<file path="src/rtl/registrador_de_instrucao.sv">
// registrador_de_instrucao: instruction buffer in front of the bit extender.
// Queues 32-bit instruction words in a small FIFO and decodes the head entry
// into opcode, extend select and the 14/23-bit immediates.
// Optional feature macro: CONTADOR_INSTR_EN adds a 32-bit retired-pop counter.
module registrador_de_instrucao #(
  parameter int         PROFUNDIDADE  = 2,
  parameter logic [4:0] OPCODE_J_BASE = 5'h18
) (
  input  logic        clock,
  input  logic        reset_n,
  input  logic        flush,
  input  logic [31:0] instr_in,
  input  logic        valid_in,
  output logic        ready_in,
  input  logic        ready_out,
  output logic        valid_out,
  output logic [4:0]  opcode,
  output logic        controle,
  output logic [13:0] tamanho14,
  output logic [22:0] tamanho23
`ifdef CONTADOR_INSTR_EN
  ,
  output logic [31:0] contador_instr
`endif
);

  localparam int PTR_W = (PROFUNDIDADE > 1) ? $clog2(PROFUNDIDADE) : 1;
  localparam int CNT_W = $clog2(PROFUNDIDADE) + 1;
  localparam logic [CNT_W-1:0] FULL_COUNT = CNT_W'(PROFUNDIDADE);

  logic [31:0]      r_mem [PROFUNDIDADE];
  logic [PTR_W-1:0] r_wr_ptr;
  logic [PTR_W-1:0] r_rd_ptr;
  logic [CNT_W-1:0] r_count;

  logic             w_push;
  logic             w_pop;
  logic [31:0]      w_head;
  logic [31:0]      w_head_vis;

  // Handshake qualifiers; ready_in depends on the stored count only, so the
  // upstream never sees a combinational path from ready_out.
  assign ready_in  = (r_count != FULL_COUNT);
  assign valid_out = (r_count != '0);
  assign w_push    = valid_in && ready_in;
  assign w_pop     = valid_out && ready_out;

  // Pointer and occupancy update; flush overrides any same-cycle push/pop.
  always_ff @(posedge clock or negedge reset_n) begin
    if (!reset_n) begin
      r_wr_ptr <= '0;
      r_rd_ptr <= '0;
      r_count  <= '0;
    end else if (flush) begin
      r_wr_ptr <= '0;
      r_rd_ptr <= '0;
      r_count  <= '0;
    end else begin
      if (w_push) begin
        r_wr_ptr <= r_wr_ptr + PTR_W'(1);
      end
      if (w_pop) begin
        r_rd_ptr <= r_rd_ptr + PTR_W'(1);
      end
      if (w_push && !w_pop) begin
        r_count <= r_count + CNT_W'(1);
      end else if (!w_push && w_pop) begin
        r_count <= r_count - CNT_W'(1);
      end
    end
  end

  // Word storage; contents need no reset because the head is masked when empty.
  always_ff @(posedge clock) begin
    if (w_push && !flush) begin
      r_mem[r_wr_ptr] <= instr_in;
    end
  end

  // Head decode; every field reads as zero while the queue is empty.
  assign w_head     = r_mem[r_rd_ptr];
  assign w_head_vis = valid_out ? w_head : 32'h0;
  assign opcode     = w_head_vis[31:27];
  assign controle   = valid_out && (w_head_vis[31:27] >= OPCODE_J_BASE);
  assign tamanho14  = w_head_vis[13:0];
  assign tamanho23  = w_head_vis[22:0];

`ifdef CONTADOR_INSTR_EN
  logic [31:0] r_contador_instr;

  // Counts consumed words; survives flush, and a pop cancelled by flush is not counted.
  always_ff @(posedge clock or negedge reset_n) begin
    if (!reset_n) begin
      r_contador_instr <= 32'h0;
    end else if (w_pop && !flush) begin
      r_contador_instr <= r_contador_instr + 32'h1;
    end
  end

  assign contador_instr = r_contador_instr;
`endif

endmodule
</file>
<file path="config.mk">
export PLATFORM = ihp-sg13g2
export DESIGN_NAME = registrador_de_instrucao
export DESIGN_NICKNAME = d
export VERILOG_FILES = /design/src/rtl/registrador_de_instrucao.sv
export SDC_FILE = /design/constraint.sdc
export NUM_CORES = 1
export LEC_CHECK = 0
export BUFFER_PORTS_ARGS = -buffer_cell sg13g2_buf_2
export CAP_MARGIN = 10
export CORE_ASPECT_RATIO = 1.4
export CORE_UTILIZATION = 45
export CTS_CLUSTER_SIZE = 8
export DETAILED_ROUTE_END_ITERATION = 16
export GPL_TIMING_DRIVEN = 0
export PLACE_DENSITY = 0.78
export SETUP_SLACK_MARGIN = 0.4
export SYNTH_ARGS = -nofsm -noshare
export SYNTH_HDL_FRONTEND = slang
export SYNTH_SLANG_ARGS = --single-unit
</file>
<file path="constraint.sdc">
create_clock -name clock -period 2.4 [get_ports clock]
set_clock_uncertainty 0.1 [all_clocks]
set_input_delay 0 -clock clock [delete_from_list [all_inputs] [get_ports clock]]
set_output_delay 0 -clock clock [all_outputs]
set_load 0.005 [all_outputs]
</file>
==> reports/metrics.cfg, run 1 <==
[run_status]
status=complete, but fails checks
failed_checks=max-fanout violations

[routing]
wl_metal3_um=4250
ant_nets=0
num_vias=2292
wl_um=11300
drtIter0Drc=89
wire_per_inst_um=24.4
route.detailed.drc=0
metal4_length_um=212
vias_per_cell=4.96
dr.pass1.iters=4
wl_metal2_um=6830

[clock_tree]
clkLatencyLatePin_ns=0.33
cts_root_buffer=buf_4
cts_tree=done
cts_made_buffers=17
cts.clk_slew.worst_paths_ns=0.03
cts_sinks=60
ctsHtreeMaxLevel=4
cts_buffer_depth=2

[timing]
worst_pin_slew_ns=0.366
fin_crit_ns=1.84
slew_headroom_pct=85.4
timing.final.crit_share_pct=76.5
drv_fanout=1
report.final.slew_viol_count=0
max_freq_ghz=0.545
rsz0062_at_grt=no
setup_viol=0
fin_tns_setup_ns=0
finalHoldViolations=0

[global_routing]
track_usage_pct=7.92
grt_pass1_wl_um=17200
grt_pass1_vias=2430
antenna_found_initial=0
grt_max_degree=17
grt_overflow=0

[job]
drv_cap=0

[synthesis]
yosys_warnings=1
avgSynthCellArea_um2=20.5
ys.flop_type=dfrbpq_1
yosysTopAreaCellShare_pct=55.3
netlist_instances=259
synthTopCellsByArea=dfrbpq_1 55%, mux2_1 19%, a21oi_1 5.6%
synth_top_cells_by_count=60 x dfrbpq_1, 57 x mux2_1, 33 x a21oi_1, 30 x nand2b_1, 28 x nand2_1
yosys.cell_types.count=22
synth.most_common_cell=dfrbpq_1
ys_seq_elements=60
synth_top_area_cell=dfrbpq_1
seq_area_frac_synth_pct=55.3
synth_area_um2=5310

[critical_path]
cp.required_ns=2.51
cp-start-kind=register
worstPathArrival_ns=1.95
path_max_fanout=8
endpoint_kind=register
crit_type=register to register

[floorplanning]
die_w_um=127
ioPinCount=82
die_h_um=164
n_tap_cell=0
core-area_um2=11400
start_util_pct=46.7
fp.dieArea_um2=20700
rows=33

[cells_and_area]
drive_gt1_share_pct=22.3
num-fill-cells=559
fin_area_um2=7500
nets=497
instances_no_fill=462
n_antenna_cell=0
syn2layout_area_growth_pct=41.3

[placement]
place_congestion=0.492
port_buffers=77
dp.cells=406
post_dp_cell_area_um2=6520
dp_hpwl_um=8670

[min_path]
min_path_type=input port to register

[power_and_ir_drop]
vdd_drop_max_v=0.00411
leakage_nw=300
power_density_nw_per_um2=395

## sequential cells by signal, indices dropped and copies added (netlist names)
signal,cells
r_mem,56
r_rd_ptr,1
r_wr_ptr,1
r_count,2
## cell type report
class | instances | area, um^2 | share of cell area (%)
timing repair buffer | 127 | 1380 | 18.4
inverter | 4 | 27.2 | 0.363
multi-input combinational | 164 | 1990 | 26.5
buffer | 30 | 350 | 4.67
tie | 56 | 406 | 5.42
sequential | 60 | 2940 | 39.2
clock inverter | 4 | 21.8 | 0.290
clock buffer | 17 | 392 | 5.22
## stage by stage
step                total power [mW]  hold WS, ns  util (%)  worst slack, ns
finish                          2.96        0.105      65.9            0.564
global route                    3.08       0.0849      65.9            0.442
CTS                             2.98       0.0864      65.9            0.552
detailed placement              2.15       0.0682      57.3            0.561
global placement                2.11       0.0660      56.3             1.19
floorplan                       1.97      -0.0473         -             1.36
## what timing repair did
action	in CTS	in global routing
hold buffers	35	0
setup buffers	0	0
gates resized for setup	0	0
endpoints found under the hold margin	64	0
## power breakdown
part	internal [mW]	switching (mW)
registers	1.64	0.0841
logic	0.274	0.173
clock network	0.506	0.279
total	2.42	0.536
## cell usage in the layout, fill, tap and decap left out, types with 3 or more instances in the layout
master and count:
buf_8 19, inv_1 7, buf_2 77, dfrbpq_1 60, dlygate4sd3_1 35, nor2_1 3, a21oi_1 33, mux2_1 57
tiehi 56, nand2b_1 30, nand3b_1 3, nand2_1 28, buf_1 39
## kinds of logic (layout without fill, tap and decap cells)
group | count (synthesis) | in the layout | share of synthesized area, %
buffers and inverters | 34 | 182 | 7.11
AOI/OAI and AO/OA | 36 | 36 | 6.22
and+or+nand+nor | 70 | 70 | 11.4
muxes | 57 | 57 | 19.5
xor gates and xnor gates | 1 | 1 | 0.273
other | 1 | 56 | 0.137
DFF | 60 | 60 | 55.3
## final timing paths
check / cells past startpoint / end / from / slack (ns)
max in group asynchronous: 2 / r_wr_ptr / reset_n / 2.04
setup / recovery: 8 / r_mem[1][5] / r_count[1] / 0.56
min in group asynchronous: 2 / r_rd_ptr / reset_n / 0.14
setup reg to reg: 8 / r_mem[1][5] / r_count[1] / 0.56
hold reg to reg: 1 / r_mem[1][28] / r_mem[1][28] / 0.22
hold / removal: 3 / r_count[0] / flush / 0.11
## critical path, cell delays in order, from the launching register on
cell	delay (ns)
dfrbpq_1	0.24
nor2b_2	0.19
inv_4	0.05
nand4_1	0.07
buf_8	0.09
buf_1	0.30
buf_16	0.16
buf_1	0.28
mux2_1	0.23
## metal layers
layer	vias to the layer above	track usage, %	part of all wire, %
Metal3	36	10.5	38
Metal4	0	0	1.9
Metal5	-	0	0
Metal1	1262	-	-
Metal2	994	22.6	60
(Power assumes the default switching activity.)
==> run 2, diff against run 1 <==
ABC_AREA = 1   (was unset)
clock period = 1.85 ns   (was 2.4 ns; I/O delays follow)
==> reports/metrics.cfg, run 2 <==
[run_status]
status=complete, but fails checks
failed_checks=max-fanout violations

[routing]
dr.pass1.iters=4
num_vias=2988
route.detailed.drc=0
vias_per_cell=5.16
ant_nets=0
drtIter0Drc=190
wire_per_inst_um=22.3
wl_um=12900

[cells_and_area]
nets=614
syn2layout_area_growth_pct=48.4
multi_input_area_um2=1710
max_flop_register=r_mem
num-fill-cells=555
n_antenna_cell=0
top_regs=r_mem (56), r_count (2)
layout_commonest_cell=buf_2
largest_reg_flops=56
layout_common_cells=88 x buf_2, 86 x o21ai_1, 69 x nand2_1
register_area_um2=2940
drive_gt1_share_pct=24.7

[timing]
worst_pin_slew_ns=0.241
setup_viol=0
fin_tns_setup_ns=0
timing.final.crit_share_pct=74.9
drv_fanout=1
fin_crit_ns=1.39
report.final.slew_viol_count=0
slew_headroom_pct=90.4
rsz0062_at_grt=yes
max_freq_ghz=0.721
finalHoldViolations=0

[synthesis]
synthTopCellsByArea=dfrbpq_1 55%, o21ai_1 15%, nand2_1 9.4%
synth.most_common_cell=o21ai_1
synth_top_area_cell=dfrbpq_1
ys.flop_type=dfrbpq_1
seq_area_frac_synth_pct=55.1
synth_area_um2=5340
avgSynthCellArea_um2=15.0
synth_top_cells_by_count=86 x o21ai_1, 69 x nand2_1, 61 x inv_1, 60 x dfrbpq_1, 30 x a21oi_1
yosys_warnings=1
netlist_instances=356
yosys.cell_types.count=18
yosysTopAreaCellShare_pct=55.1
ys_seq_elements=60

[critical_path]
cp-start-kind=register
worstPathArrival_ns=1.49
endpoint_kind=register
cp.required_ns=1.95
path_max_fanout=8
crit_type=register to register

[placement]
dp_hpwl_um=9480
port_buffers=77
place_congestion=0.520

[floorplanning]
die_w_um=127
rows=33
die_h_um=164
core-area_um2=11400
n_tap_cell=0
fp.dieArea_um2=20800
start_util_pct=46.7
ioPinCount=82

[clock_tree]
cts_sinks=60
cts_root_buffer=buf_4
cts_tree=done
cts.clk_slew.worst_paths_ns=0.03
clkLatencyLatePin_ns=0.33
ctsHtreeMaxLevel=4
cts_made_buffers=17
cts_buffer_depth=2

[min_path]
min_path_type=input port to async pin

[power_and_ir_drop]
leakage_nw=283
vdd_drop_max_v=0.00473
power_density_nw_per_um2=582
p_total_mw=4.61

[global_routing]
grt_pass1_vias=2925
track_usage_pct=8.58
grt_max_degree=17
grt_overflow=0
antenna_found_initial=0
grt_pass1_wl_um=19400

[job]
drv_cap=0

## run 2: worst max-delay path: stages, from the launching register on
cell and delay [ns]:
dfrbpq_2 0.20, buf_1 0.09, a21oi_2 0.09, nand2b_1 0.07, buf_4 0.11, buf_2 0.15, buf_4 0.14, buf_1 0.20
o21ai_1 0.10
## run 2: repair_timing
item	in CTS	in global routing
hold buffers	34	0
gates resized for setup	25	24
pin swaps	0	3
setup buffers	2	14
hold endpoints to repair	64	0
setup endpoints to repair	65	66
## run 2: kinds of logic after synthesis
| family | count (synthesis) | synth area share (%) |
|---|---|---|
| AND/OR/NAND/NOR | 80 | 11.3 |
| buffers and inverters | 98 | 13.6 |
| flip-flops | 60 | 55.1 |
| AO/OA/AOI/OAI | 117 | 20.0 |
| other | 1 | 0.136 |
## run 2: path summary, 6_finish.rpt
kind	from	end	slack (ns)	cells past startpoint
worst max-delay path	r_count[1]	r_mem[1][0]	0.46	8
worst max register to register	r_count[1]	r_mem[1][0]	0.46	8
min in group clock	instr_in[12]	r_mem[1][12]	0.14	4
worst min-delay path	reset_n	r_wr_ptr	0.14	2
worst min register to register	r_mem[0][19]	r_mem[0][19]	0.19	2
max in group asynchronous	reset_n	r_rd_ptr	1.49	2
## run 2: through the flow
stage	area (um^2)	util, %	instances	worst slack (ns)	hold slack, ns
6_report	7920	69.3	579	0.464	0.139
3_5_place_dp	6580	57.5	508	0.287	0.0946
4_1_cts	7670	67.1	565	0.398	0.122
5_1_grt	7920	69.3	579	0.364	0.123
3_3_place_gp	6440	56.3	488	0.666	0.0911
2_1_floorplan	5740	-	411	0.863	-0.00299
## run 2: report_power, final
part / internal, mW / switching (mW)
clock network: 0.656 / 0.366
registers: 2.32 / 0.146
logic: 0.561 / 0.558
## run 2: cell type report
type,instances,area share [%]
Buffer,36,5.57
Clock buffer,17,4.95
Clock inverter,4,0.275
Inverter,62,4.37
Multi-Input combinational cell,197,21.6
Sequential cell,60,37.2
Tie cell,56,5.13
Timing Repair Buffer,147,20.9
## run 2: routing by layer
layer,wire length (um),up-vias,part of all wire (%),GRT usage (%)
Metal2,7680,1339,59,24.3
Metal4,602,0,4.7,0.136
Metal5,0,-,0,0
Metal1,-,1558,-,-
Metal3,4640,91,36,11.4
==> run 3, diff against run 2 <==
clock period = 1.35 ns   (was 1.85 ns; I/O delays follow)
==> reports/metrics.cfg, run 3 (synthesis gave the netlist of run 2 again) <==
[run_status]
status=complete, but fails checks
failed_checks=max-fanout violations, negative setup slack

[global_routing]
grt_overflow=0
grt_max_degree=17
grt_pass1_wl_um=25300
track_usage_pct=11.5
antenna_found_initial=0
grt_pass1_vias=3353

[timing]
rsz0062_at_grt=yes
timing.final.crit_share_pct=100
slew_headroom_pct=91.1
finalHoldViolations=0
fin_crit_ns=1.35
hold_slack_ns=0.135
max_freq_ghz=0.740
drv_fanout=1
report.final.slew_viol_count=0
fin_ws_ns=-0.00216
worst_pin_slew_ns=0.224
setup_viol=1

[critical_path]
worstPathArrival_ns=1.25
cp_slowest_cell=dfrbpq_2
cp.required_ns=1.25
cp_slowest_stage_delay_ns=0.20
path_max_fanout=3
rr_worst_depth=10
endpoint_kind=output port
crit_type=register to output port
cp-start-kind=register
crit_chain=nor2_2 -> inv_2 -> buf_8 -> buf_16 -> buf_16 -> buf_1 -> o21ai_1 -> a21oi_2 -> buf_1 -> buf_2

[power_and_ir_drop]
vdd_drop_max_v=0.00817
p_seq_share_pct=47.5
p_clk_share_pct=21.8
power.share.combinational_pct=30.6
sw_frac_of_total_pct=26.5
switchingPower_mw=1.92
leakage_nw=240
power_density_nw_per_um2=760
internal-power_mw=5.35

[cells_and_area]
instances_no_fill=609
syn2layout_area_growth_pct=79.4
max_flop_register=r_mem
top_regs=r_mem (56), r_count (2)
num-fill-cells=337
largest_reg_flops=56
layout_commonest_cell=o21ai_1
drive_gt1_share_pct=33.8
nets=633
n_antenna_cell=0
layout_common_cells=86 x o21ai_1, 81 x buf_2, 63 x inv_1

[clock_tree]
cts_made_buffers=17
cts_sinks=60
ctsHtreeMaxLevel=4
cts_buffer_depth=2
cts.clk_slew.worst_paths_ns=0.03
cts_tree=done
clkLatencyLatePin_ns=0.33
cts_root_buffer=buf_4

[job]
drv_cap=0

[floorplanning]
die_w_um=127
start_util_pct=46.7
ioPinCount=82
n_tap_cell=0
rows=33
core-area_um2=11400
die_h_um=164
fp.dieArea_um2=20800

[placement]
dp.cells=508
place_congestion=0.489
dp_hpwl_um=9480
port_buffers=77

[routing]
wl_um=19700
vias_per_cell=6.02
drtIter0Drc=331
route.detailed.drc=0
dr.pass1.iters=5
num_vias=3669
ant_nets=0
wire_per_inst_um=32.3

[min_path]
min_path_type=input port to register
hold_depth=4

[run 3: cell types whose count changed in the layout (fill, tap and decap cells not counted), sizes merged]
cell and change:
dlygate4sd3 -2, buf +32
[run 3: final cells by class]
type	instances	area [um^2]	area share (%)
Tie cell	56	406	4.24
Inverter	62	354	3.69
Buffer	36	793	8.28
Clock inverter	4	21.8	0.227
Timing Repair Buffer	166	2740	28.6
Clock buffer	28	472	4.93
Sequential cell	60	2940	30.8
Multi-Input combinational cell	197	1850	19.3
[run 3: final timing paths]
kind / startpoint / to / slack, ns
hold / removal: instr_in[10] / r_mem[1][10] / 0.13
min in group asynchronous: reset_n / r_wr_ptr / 0.16
hold reg to reg: r_mem[1][10] / r_mem[1][10] / 0.19
setup / recovery: r_count[0] / tamanho23[5] / -0.002
setup reg to reg: r_count[0] / r_mem[0][16] / 0.02
max in group asynchronous: reset_n / r_count[1] / 0.96
[run 3: worst max-delay path, delay by kind of cell (launching register included)]
family | cells | cell delay [ns]
simple gates | 1 | 0.04
compound gates | 2 | 0.18
flops | 1 | 0.20
buf+inv | 7 | 0.51
[run 3: power groups by stage]
stage                     Clock (mW)  Sequential, mW  Combinational, mW
after floorplan                    0            3.34              0.716
after global placement             0            3.37               1.14
after detailed placement           0            3.39               1.23
after CTS                       1.56            3.38               1.84
after global routing            1.69            3.48               2.38
final                           1.59            3.46               2.23
[run 3: repair_timing]
action | CTS | global route
endpoints found under the hold margin | 64 | 0
setup buffers | 27 | 10
hold buffers | 32 | 0
resized for setup | 143 | 46
setup endpoints to repair | 101 | 104
pin swaps | 13 | 8
cloned | 0 | 0
[run 3: routing by layer]
| layer | GRT usage [%] | vias up | routed length, um |
|---|---|---|---|
| Metal3 | 14.7 | 308 | 6840 |
| Metal4 | 0.954 | 9 | 2490 |
| Metal2 | 32.7 | 1747 | 10300 |
| Metal1 | - | 1605 | - |
| Metal5 | 0 | - | 55 |
[run 3: per-stage QoR]
step / total power, mW / instance area [um^2] / util, % / setup slack, ns / setup TNS (ns)
floorplan: 4.06 / 5830 / - / 0.392 / 0
global placement: 4.51 / 6520 / 57.1 / 0.205 / 0
detailed placement: 4.62 / 6670 / 58.3 / -0.260 / -7.25
CTS: 6.77 / 9120 / 79.7 / 0.0477 / 0
global route: 7.56 / 9580 / 83.7 / -0.0934 / -1.21
finish: 7.27 / 9580 / 83.7 / -0.00216 / -0.00216
